This design was run with modified .lib files in place of the original ASAP7 PDK's. Gate delays, capacitances and power were changed (see the excerpt below), so these are not the results of the original ASAP7. The PDK's .lef, .gds and wire RC files are unchanged.

### src/rtl/id_operand_stage_pkg.sv
// Shared constants for the decode/operand stage and the ALU: widths, instruction
// field positions, opcode/func codes and small field-extract helpers.
package id_operand_stage_pkg;

  localparam int DATA_W = 32;
  localparam int NREG   = 32;
  localparam int AW     = 5;

  localparam int RS_HI = 25;
  localparam int RS_LO = 21;
  localparam int RT_HI = 20;
  localparam int RT_LO = 16;

  localparam logic [5:0] OP_RTYPE = 6'h00;
  localparam logic [5:0] OP_ADDI  = 6'h08;
  localparam logic [5:0] OP_ADDIU = 6'h09;
  localparam logic [5:0] OP_ANDI  = 6'h0C;
  localparam logic [5:0] OP_ORI   = 6'h0D;
  localparam logic [5:0] OP_LUI   = 6'h0F;

  localparam logic [5:0] FN_SLL  = 6'h00;
  localparam logic [5:0] FN_SRL  = 6'h02;
  localparam logic [5:0] FN_SRA  = 6'h03;
  localparam logic [5:0] FN_ADD  = 6'h20;
  localparam logic [5:0] FN_ADDU = 6'h21;
  localparam logic [5:0] FN_SUB  = 6'h22;
  localparam logic [5:0] FN_SUBU = 6'h23;
  localparam logic [5:0] FN_AND  = 6'h24;
  localparam logic [5:0] FN_OR   = 6'h25;
  localparam logic [5:0] FN_XOR  = 6'h26;
  localparam logic [5:0] FN_NOR  = 6'h27;
  localparam logic [5:0] FN_SLT  = 6'h2A;
  localparam logic [5:0] FN_SLTU = 6'h2B;

  function automatic logic [AW-1:0] get_rs(input logic [DATA_W-1:0] instr);
    return instr[RS_HI:RS_LO];
  endfunction

  function automatic logic [AW-1:0] get_rt(input logic [DATA_W-1:0] instr);
    return instr[RT_HI:RT_LO];
  endfunction

endpackage

### src/rtl/id_operand_stage_gpr_file.sv
// 32-entry GPR file: one write port, two combinational read ports with write-through
// bypass; latency 0 for reads, 1 edge for writes; no backpressure. Register 0 reads zero.
module gpr_file
  import id_operand_stage_pkg::*;
#(
  parameter int P_DATA_W = DATA_W,
  parameter int P_NREG   = NREG,
  parameter int P_AW     = AW
) (
  input  logic                clk,
  input  logic                rst,
  input  logic                i_wen,
  input  logic [P_AW-1:0]     i_waddr,
  input  logic [P_DATA_W-1:0] i_wdata,
  input  logic [P_AW-1:0]     i_raddr1,
  input  logic [P_AW-1:0]     i_raddr2,
  output logic [P_DATA_W-1:0] o_rdata1,
  output logic [P_DATA_W-1:0] o_rdata2
);

  logic [P_DATA_W-1:0] r_regs [P_NREG];
  logic                w_wr;

  assign w_wr = i_wen && (i_waddr != '0);

  // Entry 0 is never written, so the plain array read already returns zero for it.
  always_ff @(posedge clk) begin
    if (rst) begin
      for (int i = 0; i < P_NREG; i++) r_regs[i] <= '0;
    end else if (w_wr) begin
      r_regs[i_waddr] <= i_wdata;
    end
  end

  assign o_rdata1 = (w_wr && (i_waddr == i_raddr1)) ? i_wdata : r_regs[i_raddr1];
  assign o_rdata2 = (w_wr && (i_waddr == i_raddr2)) ? i_wdata : r_regs[i_raddr2];

endmodule

### src/rtl/id_operand_stage.sv
// Decode/operand fetch: 1-cycle accept-to-valid single-entry register, 1 instr/clk.
// Backpressure: in_ready = !out_valid || out_ready; held operands track writeback while stalled.
module id_operand_stage
  import id_operand_stage_pkg::*;
#(
  parameter int P_DATA_W = DATA_W,
  parameter int P_NREG   = NREG,
  parameter int P_AW     = AW
) (
  input  logic                clk,
  input  logic                rst,
  input  logic                in_valid,
  output logic                in_ready,
  input  logic [P_DATA_W-1:0] in_instr,
  output logic                out_valid,
  input  logic                out_ready,
  output logic [P_DATA_W-1:0] out_instr,
  output logic [P_DATA_W-1:0] out_gr1,
  output logic [P_DATA_W-1:0] out_gr2,
  input  logic                wb_en,
  input  logic [P_AW-1:0]     wb_addr,
  input  logic [P_DATA_W-1:0] wb_data,
  output logic [15:0]         busy_cnt
);

  logic                r_out_valid;
  logic [P_DATA_W-1:0] r_out_instr;
  logic [P_DATA_W-1:0] r_out_gr1;
  logic [P_DATA_W-1:0] r_out_gr2;
  logic [15:0]         r_busy_cnt;

  logic                w_accept;
  logic [P_DATA_W-1:0] w_rd1;
  logic [P_DATA_W-1:0] w_rd2;
  logic [P_AW-1:0]     w_held_rs;
  logic [P_AW-1:0]     w_held_rt;
  logic                w_wb_live;

  assign in_ready  = !r_out_valid || out_ready;
  assign w_accept  = in_valid && in_ready;
  assign w_held_rs = r_out_instr[RS_HI:RS_LO];
  assign w_held_rt = r_out_instr[RT_HI:RT_LO];
  assign w_wb_live = wb_en && (wb_addr != '0);

  gpr_file #(
    .P_DATA_W(P_DATA_W),
    .P_NREG  (P_NREG),
    .P_AW    (P_AW)
  ) u_gpr_file (
    .clk     (clk),
    .rst     (rst),
    .i_wen   (wb_en),
    .i_waddr (wb_addr),
    .i_wdata (wb_data),
    .i_raddr1(in_instr[RS_HI:RS_LO]),
    .i_raddr2(in_instr[RT_HI:RT_LO]),
    .o_rdata1(w_rd1),
    .o_rdata2(w_rd2)
  );

  always_ff @(posedge clk) begin
    if (rst) begin
      r_out_valid <= 1'b0;
      r_out_instr <= '0;
      r_out_gr1   <= '0;
      r_out_gr2   <= '0;
    end else if (w_accept) begin
      r_out_valid <= 1'b1;
      r_out_instr <= in_instr;
      r_out_gr1   <= w_rd1;
      r_out_gr2   <= w_rd2;
    end else begin
      if (r_out_valid && out_ready) r_out_valid <= 1'b0;
      // Held operands would otherwise go stale if their source register is rewritten.
      if (r_out_valid && w_wb_live && (wb_addr == w_held_rs)) r_out_gr1 <= wb_data;
      if (r_out_valid && w_wb_live && (wb_addr == w_held_rt)) r_out_gr2 <= wb_data;
    end
  end

  always_ff @(posedge clk) begin
    if (rst) begin
      r_busy_cnt <= '0;
    end else if (r_out_valid && !out_ready && (r_busy_cnt != 16'hFFFF)) begin
      r_busy_cnt <= r_busy_cnt + 16'd1;
    end
  end

  assign out_valid = r_out_valid;
  assign out_instr = r_out_instr;
  assign out_gr1   = r_out_gr1;
  assign out_gr2   = r_out_gr2;
  assign busy_cnt  = r_busy_cnt;

endmodule

### config.mk
export PLATFORM = asap7
export DESIGN_NAME = id_operand_stage
export DESIGN_NICKNAME = d
export VERILOG_FILES = /design/src/rtl/id_operand_stage_pkg.sv /design/src/rtl/id_operand_stage_gpr_file.sv /design/src/rtl/id_operand_stage.sv
export SDC_FILE = /design/constraint.sdc
export NUM_CORES = 2
export LEC_CHECK = 0
export ABC_CLOCK_PERIOD_IN_PS = 180
export BC_NLDM_LIB_FILES = /design/modified/asap7sc7p5t_AO_RVT_FF_nldm_211120.lib /design/modified/asap7sc7p5t_INVBUF_RVT_FF_nldm_220122.lib /design/modified/asap7sc7p5t_OA_RVT_FF_nldm_211120.lib /design/modified/asap7sc7p5t_SIMPLE_RVT_FF_nldm_211120.lib /design/modified/asap7sc7p5t_SEQ_RVT_FF_nldm_220123.lib
export BUFFER_PORTS_ARGS = -buffer_cell BUFx2_ASAP7_75t_R
export CORE_UTILIZATION = 52
export CORNER = BC
export DETAILED_ROUTE_END_ITERATION = 6
export GPL_TIMING_DRIVEN = 0
export MAX_ROUTING_LAYER = M5
export PLACE_DENSITY_LB_ADDON = 0.12
export SETUP_SLACK_MARGIN = 20.0
export SYNTH_ARGS = -nofsm -noshare
export SYNTH_HDL_FRONTEND = slang
export SYNTH_SLANG_ARGS = --single-unit
### constraint.sdc
# times in ps, capacitances in fF
create_clock -name clk -period 180 [get_ports clk]
set_input_delay 36 -clock clk [delete_from_list [all_inputs] [get_ports clk]]
set_output_delay 36 -clock clk [all_outputs]
set_load 1 [all_outputs]
### asap7_excerpts/config.mk
# Some lines of asap7/config.mk
# The design's config.mk overrides what is set with ?=.
export DONT_USE_CELLS          = *x1p*_ASAP7* *xp*_ASAP7*
export DONT_USE_CELLS          += SDF* ICG*
export PLACE_DENSITY ?= 0.60
export MIN_ROUTING_LAYER       ?= M2
export MIN_CLK_ROUTING_LAYER   ?= M4
export MAX_ROUTING_LAYER       ?= M7
### asap7_excerpts/tech.lef
# Some lines of asap7/lef/asap7_tech_1x_201209.lef
LAYER M2
  TYPE ROUTING ;
  DIRECTION HORIZONTAL ;
  WIDTH 0.018 ;
  PITCH 0.045 0.036 ;
END M2
LAYER M3
  TYPE ROUTING ;
  DIRECTION VERTICAL ;
  PITCH 0.036 ;
  WIDTH 0.018 ;
END M3
LAYER M4
  TYPE ROUTING ;
  DIRECTION HORIZONTAL ;
  PITCH 0.048 ;
  WIDTH 0.024 ;
END M4
LAYER M5
  TYPE ROUTING ;
  DIRECTION VERTICAL ;
  PITCH 0.048 ;
  WIDTH 0.024 ;
END M5
LAYER M6
  TYPE ROUTING ;
  DIRECTION HORIZONTAL ;
  PITCH 0.064 ;
  WIDTH 0.032 ;
END M6
LAYER M7
  TYPE ROUTING ;
  DIRECTION VERTICAL ;
  PITCH 0.064 ;
  WIDTH 0.032 ;
  TYPE ROUTING ;
  DIRECTION VERTICAL ;
END M7
# Some lines of asap7/lef/asap7sc7p5t_28_R_1x_220121a.lef
SITE asap7sc7p5t
  CLASS CORE ;
  SIZE 0.054 BY 0.270 ;
END asap7sc7p5t
### asap7_excerpts/setRC.tcl
# Some lines of asap7/setRC.tcl
# Resistance in kohm and capacitance in fF, per um of wire. Final timing uses extracted values instead.
set_layer_rc -layer M2 -resistance 4.62311E-02 -capacitance 1.84542E-01
set_layer_rc -layer M3 -resistance 3.63251E-02 -capacitance 1.53955E-01
set_layer_rc -layer M4 -resistance 2.03083E-02 -capacitance 1.89434E-01
set_layer_rc -layer M5 -resistance 1.93005E-02 -capacitance 1.71593E-01
set_layer_rc -layer M6 -resistance 1.18619E-02 -capacitance 1.76146E-01
set_layer_rc -layer M7 -resistance 1.25311E-02 -capacitance 1.47030E-01
set_wire_rc -signal -resistance 3.23151E-02 -capacitance 1.73323E-01
set_wire_rc -clock -resistance 5.13971E-02 -capacitance 1.44549E-01
### asap7_excerpts/modified/cells.lib
/* modified .lib (not the original values) */
/* Excerpt of the modified library that the flow read. It holds, for a selection of cell families,
   the type with the most instances after synthesis. It also covers part of the worst setup path
   after layout. Delay tables are given for some arcs of that path, cut to the rows and columns near
   its slews and loads. Where several tables fit an arc's edges, the slowest sets its delay; tables
   that set no delay on this path are left out. The other tables are samples, cut to their first
   index points. Units and nominal conditions, the same in each file, are given once. Everything
   else is left out. */
/* /design/modified/asap7sc7p5t_AO_RVT_FF_nldm_211120.lib (modified) */
library (asap7sc7p5t_AO_RVT_FF_nldm_211120) {
  delay_model : table_lookup;
  capacitive_load_unit (1,ff);
  leakage_power_unit : "1pW";
  time_unit : "1ps";
  voltage_unit : "1V";
  nom_voltage : 0.77;
  lu_table_template (delay_template_7x7_x1) {
    variable_1 : input_net_transition;
    variable_2 : total_output_net_capacitance;
  }
  cell (AO21x1_ASAP7_75t_R) {
    area : 0.08748;
    leakage_power () {
      value : 89.3965;
    }
    pin (Y) {
      direction : output;
      function : "(A1 * A2) + (B)";
      max_capacitance : 46.08;
      timing () {
        related_pin : "A1";
        timing_sense : positive_unate;
        timing_type : combinational;
        cell_rise (delay_template_7x7_x1) {
          index_1 ("5, 10");
          index_2 ("0.72, 1.44, 2.88");
          values ( \
            "8.85996, 10.4944, 13.422", \
            "9.49082, 11.128, 14.0517" \
          );
        }
      }
    }
    pin (A1) {
      direction : input;
      capacitance : 0.682009;
      rise_capacitance : 0.682009;
      fall_capacitance : 0.672757;
    }
    pin (A2) {
      direction : input;
      capacitance : 0.69759;
      rise_capacitance : 0.69759;
      fall_capacitance : 0.697401;
    }
    pin (B) {
      direction : input;
      capacitance : 0.697909;
      rise_capacitance : 0.6895;
      fall_capacitance : 0.697909;
    }
  }
}
/* /design/modified/asap7sc7p5t_INVBUF_RVT_FF_nldm_220122.lib (modified) */
library (asap7sc7p5t_INVBUF_RVT_FF_nldm_211120) {
  lu_table_template (delay_template_7x7_x1) {
    variable_1 : input_net_transition;
    variable_2 : total_output_net_capacitance;
  }
  cell (BUFx2_ASAP7_75t_R) {
    area : 0.0729;
    leakage_power () {
      value : 80.0203;
    }
    pin (Y) {
      direction : output;
      function : "A";
      max_capacitance : 92.16;
    }
    pin (A) {
      direction : input;
      capacitance : 0.582812;
      rise_capacitance : 0.582812;
      fall_capacitance : 0.582473;
    }
  }
  cell (BUFx3_ASAP7_75t_R) {
    area : 0.08748;
    pin (Y) {
      direction : output;
      function : "A";
      max_capacitance : 92.16;
      timing () {
        related_pin : "A";
        timing_sense : positive_unate;
        timing_type : combinational;
        cell_fall (delay_template_7x7_x1) {
          index_1 ("10, 20");
          index_2 ("1.44, 2.88, 5.76");
          values ( \
            "13.6513, 15.2468, 17.9293", \
            "16.7048, 18.2965, 20.984" \
          );
        }
      }
    }
    pin (A) {
      direction : input;
      capacitance : 0.700448;
      rise_capacitance : 0.7003;
      fall_capacitance : 0.700448;
    }
  }
  cell (INVx1_ASAP7_75t_R) {
    area : 0.04374;
    leakage_power () {
      value : 40.7702;
    }
    pin (Y) {
      direction : output;
      function : "!A";
      max_capacitance : 46.08;
      timing () {
        related_pin : "A";
        timing_sense : negative_unate;
        timing_type : combinational;
        cell_rise (delay_template_7x7_x1) {
          index_1 ("5, 10");
          index_2 ("0.72, 1.44");
          values ( \
            "3.14032, 4.33438", \
            "4.03397, 5.35117" \
          );
        }
      }
    }
    pin (A) {
      direction : input;
      capacitance : 0.608507;
      rise_capacitance : 0.608473;
      fall_capacitance : 0.608507;
    }
  }
}
/* /design/modified/asap7sc7p5t_OA_RVT_FF_nldm_211120.lib (modified) */
library (asap7sc7p5t_OA_RVT_FF_nldm_211120) {
  lu_table_template (delay_template_7x7_x1) {
    variable_1 : input_net_transition;
    variable_2 : total_output_net_capacitance;
  }
  power_lut_template (power_template_7x7_x1) {
    variable_1 : input_transition_time;
    variable_2 : total_output_net_capacitance;
  }
  cell (OA211x2_ASAP7_75t_R) {
    area : 0.11664;
    pin (Y) {
      direction : output;
      function : "(A1 * B * C) + (A2 * B * C)";
      max_capacitance : 92.16;
      timing () {
        related_pin : "B";
        timing_sense : positive_unate;
        timing_type : combinational;
        when : "(A1 * !A2 * C)";
        cell_rise (delay_template_7x7_x1) {
          index_1 ("5, 10");
          index_2 ("1.44, 2.88");
          values ( \
            "19.3857, 22.1732", \
            "20.3746, 23.1612" \
          );
        }
      }
    }
    pin (A1) {
      direction : input;
      capacitance : 0.568224;
      rise_capacitance : 0.563471;
      fall_capacitance : 0.568224;
    }
    pin (A2) {
      direction : input;
      capacitance : 0.59894;
      rise_capacitance : 0.59857;
      fall_capacitance : 0.59894;
    }
    pin (B) {
      direction : input;
      capacitance : 0.458868;
      rise_capacitance : 0.458868;
      fall_capacitance : 0.451806;
    }
    pin (C) {
      direction : input;
      capacitance : 0.469624;
      rise_capacitance : 0.469624;
      fall_capacitance : 0.461099;
    }
  }
  cell (OA21x2_ASAP7_75t_R) {
    area : 0.10206;
    leakage_power () {
      value : 82.8751;
    }
    pin (Y) {
      direction : output;
      function : "(A1 * B) + (A2 * B)";
      max_capacitance : 92.16;
      internal_power () {
        related_pin : "B";
        when : "(!A1 * A2)";
        rise_power (power_template_7x7_x1) {
          index_1 ("5, 10");
          index_2 ("1.44, 2.88, 5.76");
          values ( \
            "0.271953, 0.284538, 0.298563", \
            "0.264563, 0.276313, 0.291083" \
          );
        }
      }
    }
    pin (A1) {
      direction : input;
      capacitance : 0.649275;
      rise_capacitance : 0.640626;
      fall_capacitance : 0.649275;
    }
    pin (A2) {
      direction : input;
      capacitance : 0.680915;
      rise_capacitance : 0.680915;
      fall_capacitance : 0.680842;
    }
    pin (B) {
      direction : input;
      capacitance : 0.668137;
      rise_capacitance : 0.668137;
      fall_capacitance : 0.660715;
    }
  }
}
/* /design/modified/asap7sc7p5t_SIMPLE_RVT_FF_nldm_211120.lib (modified) */
library (asap7sc7p5t_SIMPLE_RVT_FF_nldm_250407) {
  lu_table_template (delay_template_7x7) {
    variable_1 : input_net_transition;
    variable_2 : total_output_net_capacitance;
  }
  power_lut_template (power_template_7x7) {
    variable_1 : input_transition_time;
    variable_2 : total_output_net_capacitance;
  }
  cell (AND2x2_ASAP7_75t_R) {
    area : 0.08748;
    cell_leakage_power : 83.1644;
    leakage_power () {
      value : 83.1644;
    }
    pin (Y) {
      direction : output;
      function : "(A * B)";
      max_capacitance : 92.16;
      timing () {
        related_pin : "A";
        timing_sense : positive_unate;
        timing_type : combinational;
        cell_rise (delay_template_7x7) {
          index_1 ("5, 10, 20");
          index_2 ("1.44, 2.88");
          values ( \
            "8.79588, 10.302", \
            "9.38298, 10.8877", \
            "10.4308, 11.9434" \
          );
        }
      }
    }
    pin (A) {
      direction : input;
      capacitance : 0.542906;
      rise_capacitance : 0.542906;
      fall_capacitance : 0.532067;
    }
    pin (B) {
      direction : input;
      capacitance : 0.553931;
      rise_capacitance : 0.553093;
      fall_capacitance : 0.553931;
    }
  }
  cell (NAND2x1_ASAP7_75t_R) {
    area : 0.08748;
    cell_leakage_power : 80.3251;
    leakage_power () {
      value : 80.3251;
    }
    pin (Y) {
      direction : output;
      function : "(!A) + (!B)";
      max_capacitance : 46.08;
      timing () {
        related_pin : "B";
        timing_sense : negative_unate;
        timing_type : combinational;
        cell_rise (delay_template_7x7) {
          index_1 ("10, 20, 40");
          index_2 ("0.72, 1.44");
          values ( \
            "6.2431, 7.93311", \
            "8.03696, 10.272", \
            "10.6638, 13.592" \
          );
        }
      }
      internal_power () {
        related_pin : "B";
        rise_power (power_template_7x7) {
          index_1 ("5, 10");
          index_2 ("0.72, 1.44");
          values ( \
            "0.269352, 0.294488", \
            "0.245665, 0.267473" \
          );
        }
      }
    }
    pin (A) {
      direction : input;
      capacitance : 1.13293;
      rise_capacitance : 1.13293;
      fall_capacitance : 1.09758;
    }
    pin (B) {
      direction : input;
      capacitance : 1.13458;
      rise_capacitance : 1.13289;
      fall_capacitance : 1.13458;
    }
  }
  cell (NOR2x1_ASAP7_75t_R) {
    area : 0.08748;
    cell_leakage_power : 60.0935;
    leakage_power () {
      value : 60.0935;
    }
    pin (Y) {
      direction : output;
      function : "(!A * !B)";
      max_capacitance : 46.08;
      timing () {
        related_pin : "A";
        timing_sense : negative_unate;
        timing_type : combinational;
        cell_rise (delay_template_7x7) {
          index_1 ("5, 10, 20");
          index_2 ("0.72, 1.44, 2.88");
          values ( \
            "3.70679, 4.73882, 6.75734", \
            "4.37261, 5.43758, 7.4662", \
            "5.2304, 6.50014, 8.75426" \
          );
        }
      }
    }
    pin (A) {
      direction : input;
      capacitance : 1.03497;
      rise_capacitance : 1.00011;
      fall_capacitance : 1.03497;
    }
    pin (B) {
      direction : input;
      capacitance : 1.04898;
      rise_capacitance : 1.04898;
      fall_capacitance : 1.04712;
    }
  }
  cell (OR2x2_ASAP7_75t_R) {
    area : 0.08748;
    cell_leakage_power : 154.859;
    leakage_power () {
      value : 154.859;
    }
    pin (Y) {
      direction : output;
      function : "(A) + (B)";
      max_capacitance : 92.16;
    }
    pin (A) {
      direction : input;
      capacitance : 0.493742;
      rise_capacitance : 0.482899;
      fall_capacitance : 0.493742;
    }
    pin (B) {
      direction : input;
      capacitance : 0.491956;
      rise_capacitance : 0.491956;
      fall_capacitance : 0.491465;
    }
  }
  cell (OR4x1_ASAP7_75t_R) {
    area : 0.10206;
    pin (Y) {
      direction : output;
      function : "(A) + (B) + (C) + (D)";
      max_capacitance : 46.08;
      timing () {
        related_pin : "A";
        timing_sense : positive_unate;
        timing_type : combinational;
        cell_fall (delay_template_7x7) {
          index_1 ("10, 20, 40");
          index_2 ("1.44, 2.88, 5.76");
          values ( \
            "24.0902, 28.507, 35.9511", \
            "26.6195, 31.0318, 38.4819", \
            "31.2992, 35.7908, 43.3251" \
          );
        }
      }
    }
    pin (A) {
      direction : input;
      capacitance : 0.56496;
      rise_capacitance : 0.56496;
      fall_capacitance : 0.563627;
    }
    pin (B) {
      direction : input;
      capacitance : 0.527735;
      rise_capacitance : 0.517844;
      fall_capacitance : 0.527735;
    }
    pin (C) {
      direction : input;
      capacitance : 0.526607;
      rise_capacitance : 0.515713;
      fall_capacitance : 0.526607;
    }
    pin (D) {
      direction : input;
      capacitance : 0.542181;
      rise_capacitance : 0.530336;
      fall_capacitance : 0.542181;
    }
  }
  cell (XNOR2x2_ASAP7_75t_R) {
    area : 0.16038;
    cell_leakage_power : 200.675;
    leakage_power () {
      value : 200.675;
    }
    pin (Y) {
      direction : output;
      function : "(A * B) + (!A * !B)";
      max_capacitance : 92.16;
      timing () {
        related_pin : "A";
        timing_sense : non_unate;
        timing_type : combinational;
        cell_rise (delay_template_7x7) {
          index_1 ("5, 10, 20");
          index_2 ("1.44, 2.88, 5.76");
          values ( \
            "17.0029, 18.8622, 22.2003", \
            "17.9504, 19.8141, 23.1488", \
            "19.6086, 21.4699, 24.8132" \
          );
        }
      }
    }
    pin (A) {
      direction : input;
      capacitance : 0.887437;
      rise_capacitance : 0.882181;
      fall_capacitance : 0.887437;
    }
    pin (B) {
      direction : input;
      capacitance : 0.831759;
      rise_capacitance : 0.831759;
      fall_capacitance : 0.752938;
    }
  }
}
/* /design/modified/asap7sc7p5t_SEQ_RVT_FF_nldm_220123.lib (modified) */
library (asap7sc7p5t_SEQ_RVT_FF_nldm_220123) {
  lu_table_template (delay_template_7x7) {
    variable_1 : input_net_transition;
    variable_2 : total_output_net_capacitance;
  }
  power_lut_template (passive_power_template_7x1) {
    variable_1 : input_transition_time;
  }
  cell (DFFHQNx1_ASAP7_75t_R) {
    area : 0.2916;
    leakage_power () {
      value : 141.656;
    }
    pin (QN) {
      direction : output;
      function : "IQN";
      max_capacitance : 46.08;
    }
    pin (CLK) {
      direction : input;
      capacitance : 0.438488;
      rise_capacitance : 0.434657;
      fall_capacitance : 0.438488;
      internal_power () {
        when : "(!D * !QN)";
        fall_power (passive_power_template_7x1) {
          index_1 ("5, 10, 20");
          values ( \
            "0.846728, 0.839893, 0.83381" \
          );
        }
      }
    }
    pin (D) {
      direction : input;
      capacitance : 0.521934;
      rise_capacitance : 0.521934;
      fall_capacitance : 0.520175;
    }
    ff (IQN,IQNN) {
      clocked_on : "CLK";
      next_state : "!D";
    }
  }
  cell (DFFHQNx2_ASAP7_75t_R) {
    area : 0.30618;
    pin (QN) {
      direction : output;
      function : "IQN";
      max_capacitance : 92.16;
      timing () {
        related_pin : "CLK";
        timing_sense : non_unate;
        timing_type : rising_edge;
        cell_fall (delay_template_7x7) {
          index_1 ("10, 20");
          index_2 ("1.44, 2.88");
          values ( \
            "31.5049, 34.6083", \
            "33.5829, 36.6858" \
          );
        }
      }
    }
    pin (CLK) {
      direction : input;
      capacitance : 0.438446;
      rise_capacitance : 0.434629;
      fall_capacitance : 0.438446;
    }
    pin (D) {
      direction : input;
      capacitance : 0.522105;
      rise_capacitance : 0.522105;
      fall_capacitance : 0.520323;
    }
    ff (IQN,IQNN) {
      clocked_on : "CLK";
      next_state : "!D";
    }
  }
}
The following results are with the modified .lib, not the original.
# Cells and area after synthesis, for the excerpt's cell types
[synth_cells_by_type]
columns = ["cell_type", "count", "area_um2"]
rows = [
  ["OA21x2", 1147, 117.063],
  ["DFFHQNx1", 1105, 322.218],
  ["BUFx2", 730, 53.217],
  ["NAND2x1", 610, 53.363],
  ["OA211x2", 594, 69.284],
  ["AO21x1", 537, 46.977],
  ["INVx1", 474, 20.733],
  ["AND2x2", 256, 22.395],
  ["NOR2x1", 148, 12.947],
  ["BUFx3", 125, 10.935],
  ["OR2x2", 121, 10.585],
  ["OR4x1", 116, 11.839],
  ["XNOR2x2", 13, 2.085],
  ["types not in the excerpt (29)", 1514, 189.307],
  ["total", 7490, 942.947],
]

# Slew, load and delay along the final worst setup path
# With extracted wires. A load is pins plus wire; the timer also models wire resistance, so a delay can differ from the table's value at that load.
[layout_path_start]
path_kind = "reg2reg"
launch_clock_arrival_ps = 82.7
[layout_arcs]
columns = ["cell_type", "pins", "edge_in_out", "wire_delay_in_ps", "in_slew_ps", "load_fF", "cell_delay_ps", "t_out_ps"]
rows = [
  ["DFFHQNx2", "CLK to QN", "rise to fall", 0.0, 13.0, 2.38, 34.1, 116.7],
  ["OR4x1", "A to Y", "fall to fall", 0.2, 14.7, 1.87, 26.5, 143.5],
  ["OR3x2", "A to Y", "fall to fall", 0.1, 15.2, 2.75, 26.2, 169.9],
  ["OR5x1", "A to Y", "fall to fall", 0.4, 13.1, 1.26, 27.2, 197.5],
  ["BUFx3", "A to Y", "fall to fall", 0.3, 13.5, 2.69, 16.0, 213.7],
  ["OR3x1", "B to Y", "fall to fall", 0.2, 8.0, 2.14, 22.9, 236.8],
  ["NAND2x1", "B to Y", "fall to rise", 0.4, 15.1, 0.55, 6.7, 243.9],
  ["OA211x2", "B to Y", "rise to rise", 0.0, 6.9, 0.61, 18.2, 262.1],
]
[layout_capture]
t_arrival_ps = 262.1
required_ps = 249.7
path_slack_ps = -12.4

The following results are with the modified .lib, not the original.
==> impl_metrics.env <==
export IMPL_status="finished, violations left"
export IMPL_failed_checks="design-rule violations, negative setup slack"
export IMPL_tightestPinTransition_ps=89.1
export IMPL_drive_gt1_share_pct=46.7
export IMPL_cp_num_cells=7
export IMPL_fin_crit_ps=192
export IMPL_ant_nets=0
export IMPL_dieWidth_um=44.6
export IMPL_synth_ff_type="DFFHQNx1"
export IMPL_clkTransAtPathRegs_ps=21
export IMPL_antennaDiodeCount=0
export IMPL_max_stage_delay_ps=34
export IMPL_drv_slew=0
export IMPL_nFillCells=9585
export IMPL_slowest_stage="DFFHQNx2"
export IMPL_seq_area_frac_synth_pct=34.2
export IMPL_synth_fp_nets=7564
export IMPL_rsz0062_at_grt="true"
export IMPL_grt_pass1_wl_um=57800
export IMPL_synth_seq_cells=1105
export IMPL_cts_tree="built"
export IMPL_worstHoldPathType="in -> reg"
export IMPL_port_buffers=178
export IMPL_ir_worst_vdd_uv=20900
export IMPL_grt_pass1_vias=69900
export IMPL_critPathTopFamily="simple AND/OR/NAND/NOR gates"
export IMPL_synth_top_area_share_pct=34.2
export IMPL_cts_sinks=1105
export IMPL_syn_area_per_cell_um2=0.126
export IMPL_synthCells=7490
export IMPL_ff_latch_area_um2=323
export IMPL_setup_violations=14
export IMPL_grt_max_degree=27
export IMPL_setup_slack_ps=-12.4
export IMPL_vias=90600
export IMPL_fin_nets=8107
export IMPL_finish_instance_area_mm2=0.00106
export IMPL_hold_path_depth=4
export IMPL_p_switching_mw=6.08
export IMPL_place_congestion=0.913
export IMPL_slew_headroom_pct=72.2
export IMPL_grt_overflow=0
export IMPL_finClkSkew_ps=13.4
export IMPL_timing_rr_start="busy_cnt[0]"
export IMPL_finalPower_mw=25.4
export IMPL_synth_area_um2=943
export IMPL_p_clk_share_pct=37.1
export IMPL_cts_inserted_buffers=56
export IMPL_p_int_mw=19.3
export IMPL_firstDrtPassIters=7
export IMPL_p_leak_nw=693
export IMPL_critPathLaunchType="flop"
export IMPL_rr_endpoint="busy_cnt[14]"
export IMPL_fp_dieArea_mm2=0.00199
export IMPL_max_cap_violations=0
export IMPL_cts_buffer_depth=3
export IMPL_p_per_area_mw_per_mm2=24000
export IMPL_clk_root_buffer_cell="BUFx16f"
export IMPL_wl_per_cell_um=5.37
export IMPL_htreeDepth=2
export IMPL_pwr_share_seq_pct=44.2
export IMPL_area_growth_pct=12.1
export IMPL_ys_warn_count=1
export IMPL_row_count=157
export IMPL_path_cells="OR4x1 -> OR3x2 -> OR5x1 -> BUFx3 -> OR3x1 -> NAND2x1 -> OA211x2"
export IMPL_place_area_um2=988
export IMPL_dp_hpwl_um=34500
export IMPL_final_common_cell="OA21x2"
export IMPL_critical_path_max_fanout=3
export IMPL_die_y_um=44.6
export IMPL_hold_violations=0
export IMPL_clock_latency_ps=87
export IMPL_dr_first_iter_drc_count=2919
export IMPL_power_frac_comb_pct=18.7
export IMPL_path_class="reg -> reg"
export IMPL_crit_path_start="busy_cnt[0]"
export IMPL_required_ps=250
export IMPL_wl_um=45500
export IMPL_detail_route_vias_per_cell=10.7
export IMPL_track_usage_pct=33.6
export IMPL_rr_worst_depth=7
export IMPL_synth_top_cell_by_area="DFFHQNx1"
export IMPL_synthDistinctLibCells=42
export IMPL_multi_input_area_um2=535
export IMPL_drc=2
export IMPL_cp_arrival_ps=262
export IMPL_coreArea_mm2=0.00180
export IMPL_async_reset_ff_share_pct=0
export IMPL_fin_crit_sh_pct=107
export IMPL_timing_fmax_mhz=5200
export IMPL_start_util_pct=52.3
export IMPL_synth_area_leaders="DFFHQNx1 34%, OA21x2 12%, OAI21x1 9.6%, OA211x2 7.3%, NAND2x1 5.7%"
export IMPL_cp_end_kind="flop"
export IMPL_rrSetupSlack_ps=-12
export IMPL_crit_buf_inv=1
export IMPL_preCtsSetupSlack_ps=-97.4
export IMPL_crit_end="busy_cnt[14]"
export IMPL_final_cell_mix="1147 x OA21x2, 1075 x DFFHQNx1, 774 x OAI21x1, 695 x BUFx2, 594 x OA211x2"
export IMPL_swShare_pct=24.0
export IMPL_num_io_pins=188
stage by stage:
| step | std cells | TNS, ps | hold WS (ps) | utilization [%] |
|---|---|---|---|---|
| global placement | 8061 | -38436 | 33.6 | 54.8 |
| CTS | 8415 | -172 | 0.933 | 58.1 |
| global route | 8474 | -108 | 8.39 | 58.6 |
| finish | 8474 | -40.4 | 8.25 | 58.6 |
| floorplan | 7490 | -226 | 32.5 | - |
| detailed placement | 8061 | -38148 | 33.7 | 54.8 |
cells by family (layout without fill, tap and decap cells):
kind of cell,after synthesis,in the layout,share of synthesized area (%)
and+or+nand+nor,1371,1371,13.0
buffers and inverters,1354,1945,9.36
xor gates and xnor gates,23,23,0.393
AOI/OAI and AO/OA,3637,3637,43.1
DFF,1105,1105,34.2
flip-flops by register name, indices dropped and copies added (netlist names):
register           count
out_gr1               32
out_gr2               32
busy_cnt              16
out_instr             32
out_valid              1
u_gpr_file.r_regs    992
metal layers:
metal  routed length [um]  share of wire [%]  track usage [%]  vias up
M1                      -                  -                -    27900
M2                  12600                 28             52.7    48600
M3                  19400                 43             47.5    12000
M4                  10400                 23             18.2     2144
M5                   3080                6.8             9.68        0
M6                      0                  0                -        0
M7                      0                  0                -        -
worst reg2reg max path, stage delays in order, from the launching register on:
cell	delay, ps
DFFHQNx2	34
OR4x1	27
OR3x2	26
OR5x1	28
BUFx3	16
OR3x1	23
NAND2x1	7
OA211x2	18
synthesized netlist by cell type, drive strengths merged (24+ instances only):
library cell and count:
OA21 1147, DFFHQN 1105, BUF 878, OAI21 774
NAND2 613, OA211 594, AO21 538, INV 476
AND2 256, AO32 241, NOR2 148, OR2 122
OR4 116, AO221 87, AOI211 83, AOI221 41
OR3 41, AND3 37, AND4 31, AOI21 29
AO22 24
power groups by stage:
| stage | registers (mW) | clock network, mW | logic, mW |
|---|---|---|---|
| CTS | 11.2 | 9.34 | 4.49 |
| global route | 11.2 | 9.60 | 4.75 |
| floorplan | 11.5 | 0 | 3.09 |
| global placement | 11.6 | 0 | 4.17 |
| finish | 11.2 | 9.41 | 4.76 |
| detailed placement | 11.6 | 0 | 4.19 |
layout make-up:
type | instances | area share (%)
Multi-Input combinational cell | 5031 | 50.6
Buffer | 878 | 8.50
Timing Repair Buffer | 485 | 4.17
Tap cell | 393 | 1.08
Sequential cell | 1105 | 30.5
Clock inverter | 19 | 0.234
Inverter | 476 | 2.01
Clock buffer | 87 | 2.88
how the worst min path moves through the flow:
stage | start | to | slack, ps
global route | in_valid | out_instr[25] | 8
finish | wb_data[22] | u_gpr_file.r_regs[2][22] | 8
floorplan | busy_cnt[3] | busy_cnt[3] | 33
global placement | busy_cnt[3] | busy_cnt[3] | 34
detailed placement | busy_cnt[3] | busy_cnt[3] | 34
CTS | in_valid | out_instr[16] | 0.9
repair_timing:
action,CTS,global route
setup buffers,119,52
gates cloned,7,7
hold buffers,122,0
endpoints found under the setup margin,194,201
resized for setup,283,87
pin swaps,53,42
hold endpoints to repair,115,0
No activity file was read; power rests on OpenSTA's default activity.
